===== config.mk =====
export PLATFORM = asap7
export DESIGN_NAME = button_debounce
export DESIGN_NICKNAME = d
export VERILOG_FILES = /design/src/rtl/button_debounce.sv
export SDC_FILE = /design/constraint.sdc
export NUM_CORES = 1
export LEC_CHECK = 0
export BUFFER_PORTS_ARGS = -buffer_cell BUFx2_ASAP7_75t_R
export CAP_MARGIN = 0
export CELL_PAD_IN_SITES_DETAIL_PLACEMENT = 2
export CELL_PAD_IN_SITES_GLOBAL_PLACEMENT = 2
export CORE_ASPECT_RATIO = 1.1
export CORE_MARGIN = 1.2
export CORE_UTILIZATION = 43
export CORNER = BC
export DETAILED_ROUTE_END_ITERATION = 10
export GPL_ROUTABILITY_DRIVEN = 1
export PLACE_DENSITY_LB_ADDON = 0.1
export REMOVE_ABC_BUFFERS = 1
export SETUP_SLACK_MARGIN = 30.0
export SLEW_MARGIN = 0
export SYNTH_ARGS = -nofsm -noshare
export SYNTH_HDL_FRONTEND = slang
export SYNTH_SLANG_ARGS = --single-unit

===== constraint.sdc =====
# times in ps, capacitances in fF
create_clock -name clk -period 400 [get_ports clk]
set_input_delay 60 -clock clk [delete_from_list [all_inputs] [get_ports clk]]
set_output_delay 60 -clock clk [all_outputs]
set_load 1 [all_outputs]

===== src/rtl/button_debounce.sv =====
`default_nettype none
// ============================================================================
//  Module      : button_debounce
//  Description : Per-channel two-flop synchroniser followed by a stability
//                counter. Produces a debounced level, one-cycle press and
//                release strobes, and a toggle bit that flips on every press.
//  Revision    : 1.0 - initial release
// ============================================================================
module button_debounce #(
    parameter int WIDTH         = 2,
    parameter int STABLE_CYCLES = 50000,
    parameter int ACTIVE_LOW    = 0
) (
    input  logic             clk,
    input  logic             reset,
    input  logic [WIDTH-1:0] but_raw,
    output logic [WIDTH-1:0] but_clean,
    output logic [WIDTH-1:0] but_press,
    output logic [WIDTH-1:0] but_release,
    output logic [WIDTH-1:0] but_toggle
);

    // Counter only has to reach STABLE_CYCLES-1, but keep at least one bit
    // so that STABLE_CYCLES=1 still elaborates a legal vector.
    localparam int CNT_W = (STABLE_CYCLES < 2) ? 1 : $clog2(STABLE_CYCLES + 1);

    // Count value at which the pending level is accepted on the next edge.
    localparam logic [CNT_W-1:0] C_CNT_LAST = CNT_W'(STABLE_CYCLES - 1);

    // Per-channel debounce state: STABLE while the synchronised input agrees
    // with the clean level, PENDING while a disagreement is being timed.
    typedef enum logic [0:0] {
        ST_STABLE  = 1'b0,
        ST_PENDING = 1'b1
    } state_t;

    // ------------------------------------------------------------------------
    // Input conditioning and synchronisation
    // ------------------------------------------------------------------------
    logic [WIDTH-1:0] w_in;
    logic [WIDTH-1:0] r_sync1;
    logic [WIDTH-1:0] r_sync2;

    // Normalise polarity so that everything downstream is active-high.
    assign w_in = (ACTIVE_LOW != 0) ? ~but_raw : but_raw;

    // Two-flop synchroniser; only the second stage is used downstream.
    always_ff @(posedge clk) begin
        if (reset) begin
            r_sync1 <= '0;
            r_sync2 <= '0;
        end else begin
            r_sync1 <= w_in;
            r_sync2 <= r_sync1;
        end
    end

    // ------------------------------------------------------------------------
    // Per-channel stability counter and output generation
    // ------------------------------------------------------------------------
    for (genvar i = 0; i < WIDTH; i++) begin : g_chan

        state_t           r_state;
        state_t           w_state_nxt;
        logic [CNT_W-1:0] r_cnt;
        logic [CNT_W-1:0] w_cnt_nxt;

        logic             r_clean;
        logic             r_press;
        logic             r_release;
        logic             r_toggle;

        logic             w_clean_nxt;
        logic             w_press_nxt;
        logic             w_release_nxt;
        logic             w_toggle_nxt;

        logic             w_differ;
        logic             w_expire;

        // The synchronised input disagrees with the accepted level.
        assign w_differ = r_sync2[i] ^ r_clean;

        // The disagreement has lasted long enough to be accepted this edge.
        assign w_expire = (r_cnt == C_CNT_LAST);

        // Next-state, counter and strobe decode; strobes default low so they
        // last exactly one cycle.
        always_comb begin
            w_state_nxt   = r_state;
            w_cnt_nxt     = r_cnt;
            w_clean_nxt   = r_clean;
            w_press_nxt   = 1'b0;
            w_release_nxt = 1'b0;
            w_toggle_nxt  = r_toggle;

            case (r_state)
                ST_STABLE: begin
                    if (!w_differ) begin
                        w_cnt_nxt = '0;
                    end else if (w_expire) begin
                        // Only reachable directly from STABLE when a single
                        // differing cycle is enough (STABLE_CYCLES=1).
                        w_clean_nxt = r_sync2[i];
                        w_cnt_nxt   = '0;
                        if (r_sync2[i]) begin
                            w_press_nxt  = 1'b1;
                            w_toggle_nxt = ~r_toggle;
                        end else begin
                            w_release_nxt = 1'b1;
                        end
                    end else begin
                        w_cnt_nxt   = r_cnt + 1'b1;
                        w_state_nxt = ST_PENDING;
                    end
                end

                ST_PENDING: begin
                    if (!w_differ) begin
                        // Bounce back before expiry: all progress is lost.
                        w_cnt_nxt   = '0;
                        w_state_nxt = ST_STABLE;
                    end else if (w_expire) begin
                        w_clean_nxt = r_sync2[i];
                        w_cnt_nxt   = '0;
                        w_state_nxt = ST_STABLE;
                        if (r_sync2[i]) begin
                            w_press_nxt  = 1'b1;
                            w_toggle_nxt = ~r_toggle;
                        end else begin
                            w_release_nxt = 1'b1;
                        end
                    end else begin
                        w_cnt_nxt = r_cnt + 1'b1;
                    end
                end

                default: begin
                    w_state_nxt = ST_STABLE;
                    w_cnt_nxt   = '0;
                end
            endcase
        end

        // State, counter and registered outputs; reset discards any pending
        // count so no strobe can follow the reset edge.
        always_ff @(posedge clk) begin
            if (reset) begin
                r_state   <= ST_STABLE;
                r_cnt     <= '0;
                r_clean   <= 1'b0;
                r_press   <= 1'b0;
                r_release <= 1'b0;
                r_toggle  <= 1'b0;
            end else begin
                r_state   <= w_state_nxt;
                r_cnt     <= w_cnt_nxt;
                r_clean   <= w_clean_nxt;
                r_press   <= w_press_nxt;
                r_release <= w_release_nxt;
                r_toggle  <= w_toggle_nxt;
            end
        end

        assign but_clean[i]   = r_clean;
        assign but_press[i]   = r_press;
        assign but_release[i] = r_release;
        assign but_toggle[i]  = r_toggle;

    end : g_chan

endmodule
`default_nettype wire

==> run_results.csv, run 1 <==
group,metric,value,unit
placed_design,portBuffers,11,
logic_synthesis,synth_comb_area_leader,"simple AND/OR/NAND/NOR gates",
setup_path,max_stage_delay,55,ps
logic_synthesis,syn_avg_cell_area,0.131,µm²
floorplan,ios,12,
setup_path,cp_cell_sequence,"OR4x1 > OR5x1 > OA211x2 > OA211x2",
hold_path,worstHoldPathCells,2,
clock_tree,cts_resized,0,
setup_path,critPathSlowestCell,"OR4x1",
logic_synthesis,ys_warn_count,1,
clock_tree,clockBufferDepth,2,
layout,fin_nets,231,
drt,wl_per_cell,1.77,µm
floorplan,row_count,31,
hold_path,hold_path.class,"in -> reg",
global_route,track_usage,0.0583,
clock_tree,cts_buffers,5,
timing,fin_setup_tns,0,ps
logic_synthesis,synthFlopType,"DFFHQNx1",
timing,hold_viol,0,
logic_synthesis,synth_top_cell_by_area,"DFFHQNx1",
drt,first_pass_iters,2,
setup_path,required,440,ps
drt,vias,1841,
power,power_per_cell_area,8030,mW/mm²
run_status,status,"finished, final reports clean",
global_route,overflow,0,
logic_synthesis,netlist.area_leader.share,0.433,
setup_path,rr_worst_depth,4,
setup_path,r2r_end,"g_chan[0].r_cnt[12]",
floorplan,die_y,11.1,µm
floorplan,coreArea,65.5,µm²
clock_tree,clk_pin_slew_worst_paths,29,ps
timing,tightest_slew,64.8,ps
setup_path,crit_path_end_kind,"flip-flop",
logic_synthesis,synth.area.top_cells,"DFFHQNx1 (43%), AND3x1 (7.1%), OR3x1 (5.3%)",
timing,max_freq,4.06,GHz
setup_path,r2r_start,"g_chan[0].r_cnt[0]",
setup_path,r2r_slack,154,ps
clock_tree,clkSinkCount,44,
run,cap_viol_max_count,0,
logic_synthesis,synth-seq-cells,44,
hold_path,hold_path_startpoint,"reset",
logic_synthesis,synthCells,226,
timing,max-slew-margin-rel,0.797,
clock_tree,cts-root-buf,"BUFx2",
global_route,grt_pass1_vias,1911,
layout,synthToLayoutAreaGrowth,6.10,%
timing,finalClockSkew,4.00,ps
power,leakagePower,18.1,nW
setup_path,cp.arrival,286,ps
drt,drtAntennaViolNets,0,
clock_tree,cts_tree,"built",
power,peakVddDrop,1350,µV
logic_synthesis,synth-xor-area-share,0.0487,
clock_tree,cts_max_level,2,
global_route,grt_pass1_wl,879,µm
layout,n_antenna_cell,0,
global_route,grt_max_degree,17,
setup_path,critical_path.startpoint_type,"flip-flop",
logic_synthesis,synth_area,29.7,µm²
setup_path,critPathMaxFanout,16,
clock_tree,cts_setup_buffers,0,
timing,finalMaxSlewViolations,0,
placed_design,post-dp-hpwl,391,µm
placed_design,gp_congestion,0.538,
layout,layout-drive-gt1-share,0.256,
drt,drt_wl_total,512,µm
drt,drc_errors,0,
hold_path,hold_end,"r_sync2[1]",
logic_synthesis,seq_area_frac_synth,0.433,
logic_synthesis,synth_compound_area_frac,0.0792,
timing,min_period,246,ps
floorplan,start_util,0.453,
logic_synthesis,synthSimpleGateAreaFrac,0.360,
logic_synthesis,synth_fa_ha_area_frac,0,
logic_synthesis,synthDistinctLibCells,24,
setup_path,path_class,"reg -> reg",
clock_tree,holdBufCountCts,0,
floorplan,dieArea,115,µm²
logic_synthesis,synthArstFlopShare,0,
timing,finalSetupViolCount,0,
setup_path,cpMostUsedCell,"OA211x2",
drt,viasPerCell,6.37,
floorplan,dieWidth,10.3,µm
drt,drt_iter0_markers,27,
timing,period_share,0.616,
layout,instances_no_fill,289,
timing,rsz0062_at_grt,"false",
clock_tree,clock_latency,40,ps
placed_design,dp.cells,282,
layout by cell type (no fill, tap or decap):
| master | synthesis | final |
|---|---|---|
| OR5x1 | 7 | 7 |
| OR4x2 | 1 | 1 |
| DFFHQNx1 | 44 | 44 |
| BUFx2 | 14 | 16 |
| BUFx4f | 0 | 2 |
| XOR2x2 | 7 | 7 |
| NOR2x1 | 6 | 6 |
| AND5x1 | 2 | 2 |
| OA31x2 | 1 | 1 |
| NOR3x1 | 3 | 3 |
| INVx1 | 22 | 22 |
| OA21x2 | 2 | 2 |
| OR2x2 | 8 | 8 |
| OA211x2 | 4 | 4 |
| AND2x2 | 15 | 15 |
| AO21x1 | 2 | 2 |
| OAI21x1 | 11 | 11 |
| XNOR2x2 | 2 | 2 |
| OR4x1 | 9 | 9 |
| OR3x1 | 18 | 18 |
| AND4x1 | 4 | 4 |
| NAND2x1 | 17 | 17 |
| AND3x1 | 24 | 24 |
metrics by stage:
stage                     total power, mW  setup slack [ps]  area, µm²   util  hold WS, ps
after floorplan                     0.177               170       28.3      -         32.4
after global placement              0.178               159       30.9  0.471         33.7
after detailed placement            0.178               151       30.9  0.471         35.3
after CTS                           0.255               154       31.5  0.480         28.2
after global routing                0.259               149       31.5  0.480         27.2
final                               0.253               154       31.5  0.480         28.6
synth_stat cells, types with 3 or more instances:
master and count:
AND2x2 15, AND3x1 24, AND4x1 4, BUFx2 14, DFFHQNx1 44, INVx1 22, NAND2x1 17, NOR2x1 6
NOR3x1 3, OA211x2 4, OAI21x1 11, OR2x2 8, OR3x1 18, OR4x1 9, OR5x1 7, XOR2x2 7
layer usage:
layer	track usage	vias to the layer above	part of all wire	wire, µm
M7	0	-	0	0
M6	0	0	0	0
M5	0.0146	0	0.016	8
M4	0.0163	8	0.035	18
M3	0.127	49	0.52	265
M2	0.122	1020	0.43	220
M1	-	764	-	-
critical path: cells and delay by family, from the launching register on:
family | cells | cell delay, ps
simple gates | 2 | 106
compound gates | 2 | 83
flops | 1 | 53
kinds of logic after synthesis:
kind of cell,Yosys count
AND/OR/NAND/NOR,114
flip-flops,44
buffers and inverters,39
AO/OA/AOI/OAI,20
XOR/XNOR,9
sequential cells by signal, summed over array words and instances (netlist names):
signal,flops
g_chan.r_clean,2
g_chan.r_cnt,32
g_chan.r_press,2
g_chan.r_release,2
g_chan.r_toggle,2
r_sync1,2
r_sync2,2
cell type report:
class	instances	area (µm²)
flip-flops and latches	44	12.8
multi-input cells	143	14.5
fillers	422	34.1
clock buffers	7	0.598
well taps	62	1.81
inverters	22	0.962
repair buffers	11	0.802
worst max-delay path by stage:
stage                  startpoint             endpoint  slack, ps
6_report       g_chan[0].r_cnt[0]  g_chan[0].r_cnt[12]        154
2_1_floorplan  g_chan[0].r_cnt[0]  g_chan[0].r_cnt[12]        170
3_3_place_gp   g_chan[0].r_cnt[0]  g_chan[0].r_cnt[12]        159
4_1_cts        g_chan[0].r_cnt[0]  g_chan[0].r_cnt[12]        154
5_1_grt        g_chan[0].r_cnt[0]  g_chan[0].r_cnt[12]        149
3_5_place_dp   g_chan[0].r_cnt[0]  g_chan[0].r_cnt[12]        151
where the power goes:
group | switching [mW] | internal [mW]
sequential | 0.000943 | 0.165
clock | 0.0519 | 0.0290
combinational | 0.00299 | 0.00240
total | 0.0558 | 0.197
Note: power is estimated with default switching activity, not from simulation.
==> inputs of run 2 (changes only) <==
--- a/config.mk
+++ b/config.mk
@@ -11,7 +11,7 @@
 export CELL_PAD_IN_SITES_GLOBAL_PLACEMENT = 2
 export CORE_ASPECT_RATIO = 1.1
 export CORE_MARGIN = 1.2
-export CORE_UTILIZATION = 43
+export CORE_UTILIZATION = 40
 export CORNER = BC
 export DETAILED_ROUTE_END_ITERATION = 10
 export GPL_ROUTABILITY_DRIVEN = 1
==> constraint.sdc (replaced) <==
# times in ps, capacitances in fF
create_clock -name clk -period 260 [get_ports clk]
set_input_delay 39 -clock clk [delete_from_list [all_inputs] [get_ports clk]]
set_output_delay 39 -clock clk [all_outputs]
set_load 1 [all_outputs]
==> run_results.csv, run 2 (synthesis gave the netlist of run 1 again) <==
group,metric,value,unit
run_status,status,"finished, final reports clean",
timing,finalSetupViolCount,0,
setup_path,cpMostUsedCell,"OA211x2",
layout,final_common_cell,"DFFHQNx1",
clock_tree,clockBufferDepth,2,
power,peakVddDrop,3680,µV
timing,fin_setup_tns,0,ps
placed_design,dp.cells,285,
placed_design,postPlaceCellArea,31.0,µm²
clock_tree,clock_latency,41,ps
drt,viasPerCell,6.28,
setup_path,cp_cell_sequence,"OR4x1 > OR5x1 > OA211x2 > OA211x2",
power,power_per_cell_area,13700,mW/mm²
timing,worst_slack,41.8,ps
timing,period_share,0.839,
timing,max_freq,4.58,GHz
setup_path,max_stage_delay,51,ps
layout,final_util,0.454,
clock_tree,clkSinkCount,44,
floorplan,start_util,0.421,
placed_design,post-dp-hpwl,394,µm
setup_path,required,299,ps
hold_path,hold_path.class,"in -> reg",
layout,n_antenna_cell,0,
power,finalPower,0.436,mW
drt,first_pass_iters,2,
placed_design,dp_slack,38.0,ps
floorplan,row_count,32,
timing,max-slew-margin-rel,0.833,
clock_tree,cts-root-buf,"BUFx2",
drt,drtAntennaViolNets,0,
floorplan,die_y,11.4,µm
layout,instances_no_fill,293,
power,leakagePower,18.6,nW
layout,final_cell_mix,"DFFHQNx1 (44), AND3x1 (24), INVx1 (22)",
run,cap_viol_max_count,0,
drt,drc_errors,0,
drt,drt_wl_total,519,µm
clock_tree,cts_buffers,5,
clock_tree,clk_pin_slew_worst_paths,31,ps
placed_design,portBuffers,11,
clock_tree,cts_tree,"built",
layout,layout-drive-gt1-share,0.262,
global_route,grt_max_degree,17,
timing,whs,5.51,ps
global_route,track_usage,0.0536,
timing,tightest_slew,53.5,ps
timing,rsz0062_at_grt,"false",
floorplan,coreArea,70.5,µm²
setup_path,critPathSlowestCell,"DFFHQNx1",
setup_path,cp.arrival,258,ps
layout,largest-register,"g_chan.r_cnt",
clock_tree,holdBufCountCts,0,
timing,hold_viol,0,
layout,largest_reg_flops,32,
timing,min_period,218,ps
layout,fin_nets,232,
timing,finalMaxSlewViolations,0,
setup_path,path_class,"reg -> reg",
clock_tree,cts_max_level,2,
clock_tree,cts_resized,0,
setup_path,crit_path_end_kind,"flip-flop",
global_route,grt_pass1_vias,1901,
setup_path,critPathMaxFanout,16,
floorplan,dieWidth,10.6,µm
clock_tree,cts_setup_buffers,0,
floorplan,ios,12,
timing,finalClockSkew,4.24,ps
global_route,overflow,0,
drt,vias,1840,
layout,synthToLayoutAreaGrowth,7.77,%
placed_design,gp_congestion,0.549,
drt,wl_per_cell,1.77,µm
setup_path,critical_path.startpoint_type,"flip-flop",
layout,fin_area,32.0,µm²
global_route,grt_pass1_wl,862,µm
drt,drt_iter0_markers,25,
floorplan,dieArea,121,µm²
## run 2: cell count changes in the layout (fill, tap and decap cells not counted)
| cell | previous run | this run |
|---|---|---|
| BUFx12 | 0 | 2 |
| BUFx4f | 2 | 1 |
| BUFx3 | 0 | 1 |
## run 2: worst max-delay path: cells and delay by family (launching register included)
family,cells,cell delay [ps]
AO/OA/AOI/OAI,2,83
AND/OR/NAND/NOR,2,80
flip-flops,1,51
## run 2: path summary, 6_finish.rpt
check,startpoint,end,slack (ps),cells after the start
setup / recovery,g_chan[0].r_cnt[1],g_chan[0].r_cnt[12],42,4
hold / removal,reset,r_sync2[0],6,2
setup reg to reg,g_chan[0].r_cnt[1],g_chan[0].r_cnt[12],42,4
hold reg to reg,r_sync1[1],r_sync2[1],34,1
## run 2: final cells by class
class	count	area, µm²
well taps	64	1.87
flip-flops and latches	44	12.8
clock buffers	8	0.948
multi-input cells	143	14.5
inverters	22	0.962
fillers	446	38.5
repair buffers	12	0.889
## run 2: metal layers
| metal | GRT usage | part of all wire | routed length, µm |
|---|---|---|---|
| M5 | 0.0144 | 0.021 | 11 |
| M7 | 0 | 0 | 0 |
| M2 | 0.101 | 0.38 | 196 |
| M4 | 0.0167 | 0.035 | 18 |
| M3 | 0.125 | 0.56 | 293 |
| M6 | 0 | 0 | 0 |
## run 2: where the power goes
part	leakage (nW)	internal, mW	switching, mW
Combinational	10.6	0.00369	0.00460
Sequential	7.24	0.255	0.00136
Clock	0.761	0.0875	0.0846
Total	18.6	0.346	0.0906
